## config.mk

```make
export PLATFORM = ihp-sg13g2
export DESIGN_NAME = psw_unit
export DESIGN_NICKNAME = d
export VERILOG_FILES = /design/src/rtl/psw_unit.sv
export SDC_FILE = /design/constraint.sdc
export NUM_CORES = 1
export LEC_CHECK = 0
export BUFFER_PORTS_ARGS = -buffer_cell sg13g2_buf_1
export CORE_MARGIN = 20
export CORE_UTILIZATION = 50
export DETAILED_ROUTE_END_ITERATION = 6
export PLACE_DENSITY_LB_ADDON = 0.25
export SKIP_CTS_REPAIR_TIMING = 1
export SLEW_MARGIN = 20
export SYNTH_ARGS = -nofsm -noshare
export SYNTH_HDL_FRONTEND = slang
export SYNTH_SLANG_ARGS = --single-unit
```

## constraint.sdc

```tcl
create_clock -name clk -period 1.41 [get_ports clk]
set_input_delay 0.0705 -clock clk [delete_from_list [all_inputs] [get_ports clk]]
set_output_delay 0.0705 -clock clk [all_outputs]
set_load 0.005 [all_outputs]
```

## src/rtl/psw_unit.sv

```systemverilog
// psw_unit: processor status word register with flag update paths
// (ALU merge, SETCC/CLRCC) and a 4-deep shadow stack used to save and
// restore the PSW across exception entry and return.
module psw_unit (
    input  logic        clk,
    input  logic        rst,
    input  logic        alu_valid,
    input  logic [15:0] alu_psw,
    input  logic [15:0] alu_msk,
    input  logic        cc_valid,
    input  logic        cc_set,
    input  logic [4:0]  cc_bits,
    input  logic        exc_entry,
    input  logic [2:0]  exc_pri,
    input  logic        exc_return,
    output logic [15:0] psw,
    output logic        carry_in,
    output logic        busy,
    output logic [2:0]  depth,
    output logic        stack_ovf,
    output logic        stack_unf
);

    typedef enum logic [1:0] {
        ST_IDLE   = 2'd0,
        ST_PUSH   = 2'd1,
        ST_UPDATE = 2'd2,
        ST_POP    = 2'd3
    } state_t;

    // Merge new flag values into the current flags under a per-bit mask.
    function automatic logic [4:0] f_merge_flags(input logic [4:0] cur,
                                                 input logic [4:0] val,
                                                 input logic [4:0] msk);
        return (cur & ~msk) | (val & msk);
    endfunction

    // Force the reserved field to zero whatever the write source is.
    function automatic logic [15:0] f_clean_psw(input logic [15:0] p);
        return {p[15:13], 4'b0000, p[8:0]};
    endfunction

    state_t      r_state;
    state_t      w_next_state;
    logic [15:0] r_psw;
    logic [15:0] w_psw_next;
    logic [2:0]  r_depth;
    logic [2:0]  w_depth_next;
    logic [2:0]  r_pri;
    logic [2:0]  w_pri_next;
    logic        r_full;
    logic        w_full_next;
    logic        r_ovf;
    logic        w_ovf_next;
    logic        r_unf;
    logic        w_unf_next;
    logic        r_busy;
    logic        w_push_we;
    logic [1:0]  w_push_idx;
    logic [1:0]  w_pop_idx;
    logic [15:0] r_stack [0:3];
    logic        w_unused;

    // Only the flag bits of the ALU value and mask take part in the update.
    assign w_unused   = ^{alu_psw[15:5], alu_msk[15:5]};
    assign w_push_idx = r_depth[1:0];
    assign w_pop_idx  = r_depth[1:0] - 2'd1;

    // Next-state and next-value logic for the PSW controller.
    always_comb begin
        w_next_state = r_state;
        w_psw_next   = r_psw;
        w_depth_next = r_depth;
        w_pri_next   = r_pri;
        w_full_next  = r_full;
        w_ovf_next   = r_ovf;
        w_unf_next   = r_unf;
        w_push_we    = 1'b0;
        case (r_state)
            ST_IDLE: begin
                if (exc_entry) begin
                    // Priority is captured now; the requester may drop it.
                    w_next_state = ST_PUSH;
                    w_pri_next   = exc_pri;
                end else if (exc_return) begin
                    w_next_state = ST_POP;
                end else if (cc_valid) begin
                    if (cc_set) begin
                        w_psw_next = {r_psw[15:5], r_psw[4:0] | cc_bits};
                    end else begin
                        w_psw_next = {r_psw[15:5], r_psw[4:0] & ~cc_bits};
                    end
                end else if (alu_valid) begin
                    w_psw_next = {r_psw[15:5],
                                  f_merge_flags(r_psw[4:0], alu_psw[4:0], alu_msk[4:0])};
                end else begin
                    w_next_state = ST_IDLE;
                end
            end
            ST_PUSH: begin
                if (r_depth[2]) begin
                    // Stack already holds four entries: flag it, keep contents.
                    w_ovf_next  = 1'b1;
                    w_full_next = 1'b1;
                end else begin
                    w_push_we    = 1'b1;
                    w_depth_next = r_depth + 3'd1;
                    w_full_next  = 1'b0;
                end
                w_next_state = ST_UPDATE;
            end
            ST_UPDATE: begin
                // Old current priority becomes previous priority; flags clear.
                w_psw_next   = f_clean_psw({r_psw[7:5], 4'b0000, r_psw[8] | r_full,
                                            r_pri, 5'b00000});
                w_full_next  = 1'b0;
                w_next_state = ST_IDLE;
            end
            ST_POP: begin
                if (r_depth == 3'd0) begin
                    w_unf_next = 1'b1;
                end else begin
                    w_psw_next   = f_clean_psw(r_stack[w_pop_idx]);
                    w_depth_next = r_depth - 3'd1;
                end
                w_next_state = ST_IDLE;
            end
            default: begin
                w_next_state = ST_IDLE;
            end
        endcase
    end

    // Controller registers; async reset discards any in-flight request.
    always_ff @(posedge clk or posedge rst) begin
        if (rst) begin
            r_state <= ST_IDLE;
            r_psw   <= 16'h0000;
            r_depth <= 3'd0;
            r_pri   <= 3'd0;
            r_full  <= 1'b0;
            r_ovf   <= 1'b0;
            r_unf   <= 1'b0;
            r_busy  <= 1'b0;
        end else begin
            r_state <= w_next_state;
            r_psw   <= f_clean_psw(w_psw_next);
            r_depth <= w_depth_next;
            r_pri   <= w_pri_next;
            r_full  <= w_full_next;
            r_ovf   <= w_ovf_next;
            r_unf   <= w_unf_next;
            r_busy  <= (w_next_state != ST_IDLE);
        end
    end

    // Shadow stack storage; contents are don't-care after reset.
    always_ff @(posedge clk) begin
        if (w_push_we) begin
            r_stack[w_push_idx] <= r_psw;
        end
    end

    assign psw       = r_psw;
    assign carry_in  = r_psw[0];
    assign busy      = r_busy;
    assign depth     = r_depth;
    assign stack_ovf = r_ovf;
    assign stack_unf = r_unf;

endmodule

```

==> reports/qor.yml, run 1 <==
peakVddDrop_mv: 18.7
post-place-ws_ns: 0.131
finalSetupViolations: 0
hold_viol_final: 0
clock_path_buffers: 2
fin_hold_ws_ns: 0.0240
drtAntennaViolNets: 0
cap_violations: 0
grt_first_pass_wirelength_um: 17100
p_leak_nw: 317
rsz0062_at_grt: "no"
post-route-period-util: 0.933
wl_metal4_um: 125
dpl_cell_area_um2: 6990
synth-seq-area-share: 0.560
post_drt_wl_per_cell_um: 26.4
intPower_mw: 6.26
dr_total_vias: 2357
wl_metal3_um: 4500
vias_per_cell: 5.81
worstReg2RegEnd: "r_stack[1][6]$_DFFE_PP_"
core_area_um2: 11800
swShare: 0.243
grt_max_degree: 17
min_period_ns: 1.32
numCtsBuffers: 17
syn_inst: 275
cp.required_ns: 1.62
final_area_um2: 7500
drtPass1Iterations: 4
drc: 0
worst_slack_ns: 0.0942
min_from: "exc_entry"
rr_startpoint: "r_state[0]$_DFF_PP0_"
drv_slew: 0
max_freq_ghz: 0.760
p_sw_mw: 2.01
cts_tree: "built"
dp_hpwl_um: 8180
violations: "fanout limit"
cts.sink_count: 72
nNetsFinal: 447
drive_gt1_frac: 0.0837
ys_ff_latch: 72
clock_latency_ns: 0.33
drv_fanout: 1
worst_pin_slew_ns: 0.320
root_buffer: "buf_4"
diodes: 0
taps: 0
final-instance-count-excl-fill: 406
clock_skew_ns: 0.00647
grt_pass1_vias: 2543
critPathLaunch: "r_state[0]$_DFF_PP0_"
syn_to_final_growth_pct: 19.0
grt_overflow: 0
die_h_um: 152
dp.cells: 376
grt_usage: 0.0653
cp-end-kind: "flop"
status: "complete, but fails checks"
wl_metal2_um: 6100
synth_cell_types: 25
criticalPathCategory: "reg -> reg"
die_w_um: 152
die_area_um2: 23200
rows: 28
synth.cell_area_um2: 6300
initial_core_util: 0.532
port_buffers: 43
min_path_type: "in -> reg"
power_density_nw_per_um2: 1100
arrival_ns: 1.53
rr_worst_depth: 5
gp_congestion: 0.500
combPwrFrac: 0.275
routed_wl_um: 10700
final_cell_mix: "dfrbpq_1 (72), buf_1 (60), mux2_1 (57)"
final_common_cell: "dfrbpq_1"
slew_headroom: 0.872
cp-endpoint: "r_stack[1][6]$_DFFE_PP_"
avgSynthCellArea_um2: 22.9
finalSetupTns_ns: 0
io_pins: 70
first_iter_violations: 104
antenna_found_initial: 0
clk_pin_slew_ns: 0.03
start_kind: "flop"
crit_fanout: 7
p_seq_frac: 0.553
clock_power_share: 0.172
h-tree-depth: 4
synth-warning-count: 1
r2r_slack_ns: 0.09
## final cells by class
class | count | area [um^2]
multi-input combinational | 173 | 2480
clock inverter | 8 | 43.5
timing repair buffer | 75 | 637
inverter | 9 | 49.0
sequential | 72 | 3530
clock buffer | 17 | 392
tie | 52 | 377
fill | 583 | 4330
## through the flow
stage	power, mW	util
after floorplan	6.22	-
after detailed placement	6.87	0.590
after CTS	8.30	0.627
after global placement	6.78	0.590
final	8.26	0.634
after global routing	8.66	0.634
## power groups by stage
stage / registers, mW / clock network, mW / logic [mW]
floorplan: 4.44 / 0 / 1.79
global placement: 4.57 / 0 / 2.20
detailed placement: 4.60 / 0 / 2.27
CTS: 4.58 / 1.44 / 2.28
global route: 4.66 / 1.52 / 2.48
finish: 4.57 / 1.42 / 2.27
## worst min path at each step
stage | end | slack, ns | depth (start not counted)
global route | r_state[1]$_DFF_PP0_ | 0.02 | 4
CTS | r_pri[0]$_DFFE_PP0P_ | -0.08 | 2
global placement | r_pri[1]$_DFFE_PP0P_ | 0.27 | 2
finish | r_state[1]$_DFF_PP0_ | 0.02 | 4
detailed placement | r_pri[1]$_DFFE_PP0P_ | 0.26 | 2
floorplan | r_pri[0]$_DFFE_PP0P_ | 0.20 | 1
## cell usage after synthesis
cell type / count / share of area
and2_1: 6 / 0.0086
nor2_1: 18 / 0.021
nor2_2: 1 / 0.0017
nor3_2: 3 / 0.0078
tiehi: 1 / 0.0012
nand2_1: 9 / 0.010
o21ai_1: 11 / 0.016
buf_1: 8 / 0.0092
a22oi_1: 11 / 0.019
buf_2: 5 / 0.0072
or3_1: 1 / 0.0020
buf_8: 5 / 0.019
buf_4: 1 / 0.0023
or2_1: 1 / 0.0014
nor2b_1: 11 / 0.016
a21o_1: 4 / 0.0081
tielo: 1 / 0.0012
inv_1: 9 / 0.0078
mux4_1: 12 / 0.073
a21oi_1: 21 / 0.030
a221oi_1: 4 / 0.0092
dfrbpq_1: 72 / 0.56
nor2b_2: 1 / 0.0020
nand2_2: 2 / 0.0035
mux2_1: 57 / 0.16
## routing by layer
layer / track usage / part of all wire
Metal2: 0.168 / 0.57
Metal3: 0.101 / 0.42
Metal4: 0 / 0.012
Metal5: 0 / 0
## flip-flops by register name (all words and copies together), names as in the netlist
| signal | count |
|---|---|
| busy | 1 |
| depth | 3 |
| psw | 12 |
| r_full | 1 |
| r_pri | 3 |
| r_stack | 48 |
| r_state | 2 |
| stack_ovf | 1 |
| stack_unf | 1 |
## logic make-up after synthesis
logic type      count (synthesis)  synth area share
flops                          72             0.560
mux                            69             0.237
simple gates                   53            0.0740
compound gates                 51            0.0823
buf+inv                        28            0.0452
other cells                     2           0.00230
## worst max-delay path, stage by stage (launching register included)
cell      delay [ns]
dfrbpq_1        0.25
nor2b_2         0.22
nand2_2         0.11
nor3_2          0.22
buf_2           0.20
mux2_1          0.18
Power figures use the tool's default switching activity.
==> run 2, diff against run 1 <==
--- a/config.mk
+++ b/config.mk
@@ -8,6 +8,7 @@
 export BUFFER_PORTS_ARGS = -buffer_cell sg13g2_buf_1
 export CORE_MARGIN = 20
 export CORE_UTILIZATION = 50
+export CTS_BUF_LIST = sg13g2_buf_4 sg13g2_buf_8 sg13g2_buf_16
 export DETAILED_ROUTE_END_ITERATION = 6
 export PLACE_DENSITY_LB_ADDON = 0.25
 export SKIP_CTS_REPAIR_TIMING = 1
==> reports/qor.yml, run 2 (synthesis results as in run 1) <==
swShare: 0.232  # -0.0109
clock_latency_ns: 0.46  # +0.13 ns
root_buffer: "buf_4"
clk_pin_slew_ns: 0.03  # about the same
grt_overflow: 0  # unchanged
regMostFlops: "r_stack"
p_seq_frac: 0.486  # -0.067
critPathLaunch: "r_state[1]$_DFF_PP0_"
p_sw_mw: 2.18  # +8.8%
wl_metal4_um: 296  # +140%
taps: 0  # unchanged
clock_path_buffers: 2  # unchanged
criticalPathCategory: "reg -> reg"
post-route-period-util: 0.919  # -0.0139
worst_pin_slew_ns: 0.333  # +0.0129 ns
dp_hpwl_um: 8180  # unchanged
drv_slew: 0  # unchanged
drive_gt1_frac: 0.0806  # -0.00318
drtAntennaViolNets: 0  # unchanged
numCtsBuffers: 17  # unchanged
cp-endpoint: "r_pri[1]$_DFFE_PP0P_"
violations: "fanout limit"
power_density_nw_per_um2: 1160  # +5.3%
peakVddDrop_mv: 20.4  # +9.2%
io_pins: 70  # unchanged
finalSetupViolations: 0  # unchanged
largest_register_ffs: 48  # unchanged
grt_usage: 0.0671  # +0.00183
min_period_ns: 1.30  # -0.0196 ns
utilization: 0.685  # +0.0515
hold_viol_final: 0  # unchanged
antenna_found_initial: 0  # unchanged
drv_fanout: 1  # unchanged
intPower_mw: 7.22  # +15%
status: "complete, but fails checks"
cp-end-kind: "flop"
die_h_um: 152  # unchanged
nNetsFinal: 463  # +3.6%
max_freq_ghz: 0.771  # +1.5%
vias_per_cell: 5.82  # +0.29%
initial_core_util: 0.532  # unchanged
gp_congestion: 0.500  # unchanged
h-tree-depth: 4  # unchanged
dr_total_vias: 2457  # +4.2%
final_cell_mix: "dfrbpq_1 (72), buf_1 (60), mux2_1 (57)"
combPwrFrac: 0.254  # -0.021
clock_skew_ns: 0.00646  # -0.0000107 ns
diodes: 0  # unchanged
first_iter_violations: 127  # +22%
grt_max_degree: 17  # unchanged
slew_headroom: 0.867  # -0.00516
arrival_ns: 1.64  # +0.11 ns
die_w_um: 152  # unchanged
crit_fanout: 5  # -2
start_kind: "flop"
cts_tree: "built"
drtPass1Iterations: 4  # unchanged
rows: 28  # unchanged
rr_worst_depth: 5  # unchanged
finalSetupTns_ns: 0  # unchanged
drc: 0  # unchanged
core_area_um2: 11800  # unchanged
wl_metal2_um: 6400  # +4.9%
grt_pass1_vias: 2558  # +0.59%
routed_wl_um: 11300  # +5.2%
cap_violations: 0  # unchanged
cts.sink_count: 72  # unchanged
worstReg2RegEnd: "r_pri[1]$_DFFE_PP0P_"
wl_metal3_um: 4590  # +2.1%
grt_first_pass_wirelength_um: 17400  # +1.9%
rsz0062_at_grt: "no"
clock_power_share: 0.260  # +0.088
post_drt_wl_per_cell_um: 26.7  # +1.2%
die_area_um2: 23200  # unchanged
cp.required_ns: 1.75  # +0.13 ns
p_leak_nw: 300  # -5.6%
final_common_cell: "dfrbpq_1"
port_buffers: 43  # unchanged
min_path_type: "in -> reg"
r2r_slack_ns: 0.11  # +0.02 ns
syn_to_final_growth_pct: 28.7
rr_startpoint: "r_state[1]$_DFF_PP0_"
## run 2: metal layers
layer	track usage	share of wire
Metal2	0.178	0.57
Metal3	0.0999	0.41
Metal4	0	0.026
Metal5	0	0
## run 2: how the worst min path moves through the flow
stage,from,endpoint,cells after the start
6_report,cc_valid,psw[0]$_DFFE_PP0P_,4
5_1_grt,cc_valid,psw[0]$_DFFE_PP0P_,4
4_1_cts,exc_pri[1],r_pri[1]$_DFFE_PP0P_,2
3_5_place_dp,exc_pri[1],r_pri[1]$_DFFE_PP0P_,2
3_3_place_gp,exc_pri[1],r_pri[1]$_DFFE_PP0P_,2
2_1_floorplan,exc_pri[0],r_pri[0]$_DFFE_PP0P_,1
## run 2: final cells by class
type / count / area (um^2)
inverter: 9 / 49.0
fill: 518 / 3720
timing repair buffer: 91 / 898
multi-input combinational: 173 / 2480
sequential: 72 / 3530
clock buffer: 17 / 740
tie: 52 / 377
clock inverter: 8 / 43.5
## run 2: worst max-delay path, stage by stage, from the launching register on
cell	delay [ns]
dfrbpq_1	0.23
nor2_1	0.11
buf_1	0.14
nand2_1	0.16
mux2_1	0.16
dlygate4sd3_1	0.38
## run 2: power groups by stage
stage               Sequential [mW]  Clock (mW)  Combinational [mW]
floorplan                      4.44           0                1.79
global placement               4.57           0                2.20
detailed placement             4.60           0                2.27
CTS                            4.58        2.48                2.29
global route                   4.67        2.56                2.61
finish                         4.57        2.44                2.39
## run 2: per-stage QoR
stage                     std cells  instance area, um^2  hold WS, ns  setup WS [ns]  power, mW
after floorplan                 325                 6670        0.202          0.391       6.22
after global routing            422                 8110       0.0428         0.0349       9.83
final                           422                 8110       0.0137          0.114       9.41
after global placement          376                 6990        0.266          0.118       6.78
after CTS                       401                 7770       -0.216          0.117       9.35
after detailed placement        376                 6990        0.265          0.131       6.87
==> run 3, diff against run 2 <==
--- a/config.mk
+++ b/config.mk
@@ -7,7 +7,7 @@
 export LEC_CHECK = 0
 export BUFFER_PORTS_ARGS = -buffer_cell sg13g2_buf_1
 export CORE_MARGIN = 20
-export CORE_UTILIZATION = 50
+export CORE_UTILIZATION = 56
 export CTS_BUF_LIST = sg13g2_buf_4 sg13g2_buf_8 sg13g2_buf_16
 export DETAILED_ROUTE_END_ITERATION = 6
 export PLACE_DENSITY_LB_ADDON = 0.25
==> reports/qor.yml, run 3 (synthesis results as in run 1) <==
status: "complete, but fails checks"
violations: "hold timing, fanout limit"
core_area_um2: 10800  # -9.0%
crit_fanout: 7  # +2
rsz0062_at_grt: "no"
start_kind: "flop"
final_area_um2: 8110  # unchanged
clock_skew_ns: 0.0119  # +0.00546 ns
max_freq_ghz: 0.774  # +0.39%
cts_tree: "built"
clk_pin_slew_ns: 0.04  # about the same
clock_latency_ns: 0.46  # about the same
worstHoldPathCells: 5  # +1
cp-end-kind: "flop"
drtPass1Iterations: 4  # unchanged
finalSetupViolations: 0  # unchanged
dp.cells: 379  # +0.80%
nNetsFinal: 465  # +0.43%
worstPathCellList: "nor2_1 -> buf_1 -> nand2_1 -> mux2_1 -> dlygate4sd3_1"
arrival_ns: 1.63  # about the same
multi_input_area_um2: 2480  # unchanged
rows: 27  # -3.6%
cap_violations: 0  # unchanged
drc: 0  # unchanged
min_period_ns: 1.29  # -0.00499 ns
criticalPathCategory: "reg -> reg"
initial_core_util: 0.585  # +0.0524
power_density_nw_per_um2: 1170  # +0.68%
root_buffer: "buf_4"
worstReg2RegEnd: "r_pri[1]$_DFFE_PP0P_"
drive_gt1_frac: 0.0731  # -0.00746
first_iter_violations: 188  # +48%
drtAntennaViolNets: 0  # unchanged
drv_slew: 0  # unchanged
final_cell_mix: "dfrbpq_1 (72), buf_1 (66), mux2_1 (57)"
drv_fanout: 1  # unchanged
fin_hold_ws_ns: -0.0134  # -0.0271 ns
dr_total_vias: 2558  # +4.1%
clock_path_buffers: 2  # unchanged
routed_wl_um: 11800  # +4.8%
regMostFlops: "r_stack"
cp.required_ns: 1.75  # about the same
io_pins: 70  # unchanged
antenna_found_initial: 0  # unchanged
die_w_um: 146  # -4.1%
numCtsBuffers: 17  # unchanged
h-tree-depth: 4  # unchanged
fill_cells: 420  # -19%
p_leak_nw: 239  # -20%
largest_register_ffs: 48  # unchanged
peakVddDrop_mv: 9.28  # -55%
cp_num_buf_inv: 2  # unchanged
die_area_um2: 21300  # -8.0%
rr_startpoint: "r_state[1]$_DFF_PP0_"
final-instance-count-excl-fill: 424  # +0.47%
grt_usage: 0.0749  # +0.00779
post-place-ws_ns: 0.168  # +0.0371 ns
gp_congestion: 0.492  # -1.6%
post_drt_wl_per_cell_um: 27.9  # +4.3%
min_to: "psw[4]$_DFFE_PP0P_"
min_path_type: "in -> reg"
dp_hpwl_um: 8090  # -1.1%
regArea_um2: 3530  # unchanged
hold_viol_final: 1  # +1
vias_per_cell: 6.03  # +3.6%
critPathMaxStageDelay_ns: 0.38  # about the same
slew_headroom: 0.857  # -0.0103
diodes: 0  # unchanged
finalSetupTns_ns: 0  # unchanged
cts.sink_count: 72  # unchanged
dpl_cell_area_um2: 7000  # +0.23%
r2r_slack_ns: 0.12  # about the same
syn_to_final_growth_pct: 28.7  # unchanged
port_buffers: 43  # unchanged
worst_slack_ns: 0.119  # +0.00499 ns
cp_top_family: "buffers and inverters"
grt_first_pass_wirelength_um: 17500  # +0.21%
grt_max_degree: 17  # unchanged
min_from: "cc_set"
grt_overflow: 0  # unchanged
final_common_cell: "dfrbpq_1"
taps: 0  # unchanged
rr_worst_depth: 5  # unchanged
grt_pass1_vias: 2542  # -0.63%
die_h_um: 146  # -4.1%
worst_pin_slew_ns: 0.359  # +0.0259 ns
post-route-period-util: 0.916  # -0.00354
slowest_stage: "dlygate4sd3_1"
[run 3: cell count changes in the layout (fill, tap and decap cells not counted)]
cell           previous run  this run
buf_2                     8         5
buf_1                    60        66
dlygate4sd3_1            21        20
[run 3: tightest hold or removal path, delay by kind of cell]
family | cells | cell delay, ns
AO/OA/AOI/OAI | 3 | 0.23
buffers and inverters | 2 | 0.11
[run 3: how the worst max path moves through the flow]
stage	from	slack, ns	to	depth (start not counted)
global placement	r_state[0]$_DFF_PP0_	0.18	r_stack[3][4]$_DFFE_PP_	5
CTS	r_state[0]$_DFF_PP0_	0.13	r_stack[2][3]$_DFFE_PP_	5
floorplan	r_state[0]$_DFF_PP0_	0.39	r_stack[1][3]$_DFFE_PP_	5
global route	r_state[0]$_DFF_PP0_	0.02	r_stack[2][3]$_DFFE_PP_	5
detailed placement	r_state[0]$_DFF_PP0_	0.17	r_stack[2][8]$_DFFE_PP_	5
finish	r_state[1]$_DFF_PP0_	0.12	r_pri[1]$_DFFE_PP0P_	5
[run 3: cell type report]
class,instances,share of cell area
Clock buffer,17,0.0913
Tie cell,52,0.0465
Timing Repair Buffer,93,0.111
Sequential cell,72,0.435
Multi-Input combinational cell,173,0.305
Clock inverter,8,0.00537
Inverter,9,0.00604
[run 3: per-stage QoR]
| stage | utilization | total power [mW] |
|---|---|---|
| 3_5_place_dp | 0.650 | 6.89 |
| 5_1_grt | 0.753 | 9.87 |
| 6_report | 0.753 | 9.47 |
| 4_1_cts | 0.722 | 9.39 |
| 2_1_floorplan | - | 6.22 |
| 3_3_place_gp | 0.650 | 6.80 |
[run 3: routing by layer]
| metal | vias to the layer above | part of all wire | track usage | wire length [um] |
|---|---|---|---|---|
| Metal5 | - | 0.0036 | 0 | 43 |
| Metal2 | 1166 | 0.55 | 0.198 | 6480 |
| Metal1 | 1299 | - | - | - |
| Metal4 | 2 | 0.041 | 0 | 483 |
| Metal3 | 91 | 0.41 | 0.112 | 4830 |
[run 3: power breakdown]
part | internal (mW) | total (mW) | switching (mW)
Combinational | 1.40 | 2.43 | 1.03
Sequential | 4.09 | 4.60 | 0.508
Clock | 1.75 | 2.44 | 0.689
Total | 7.24 | 9.47 | 2.23
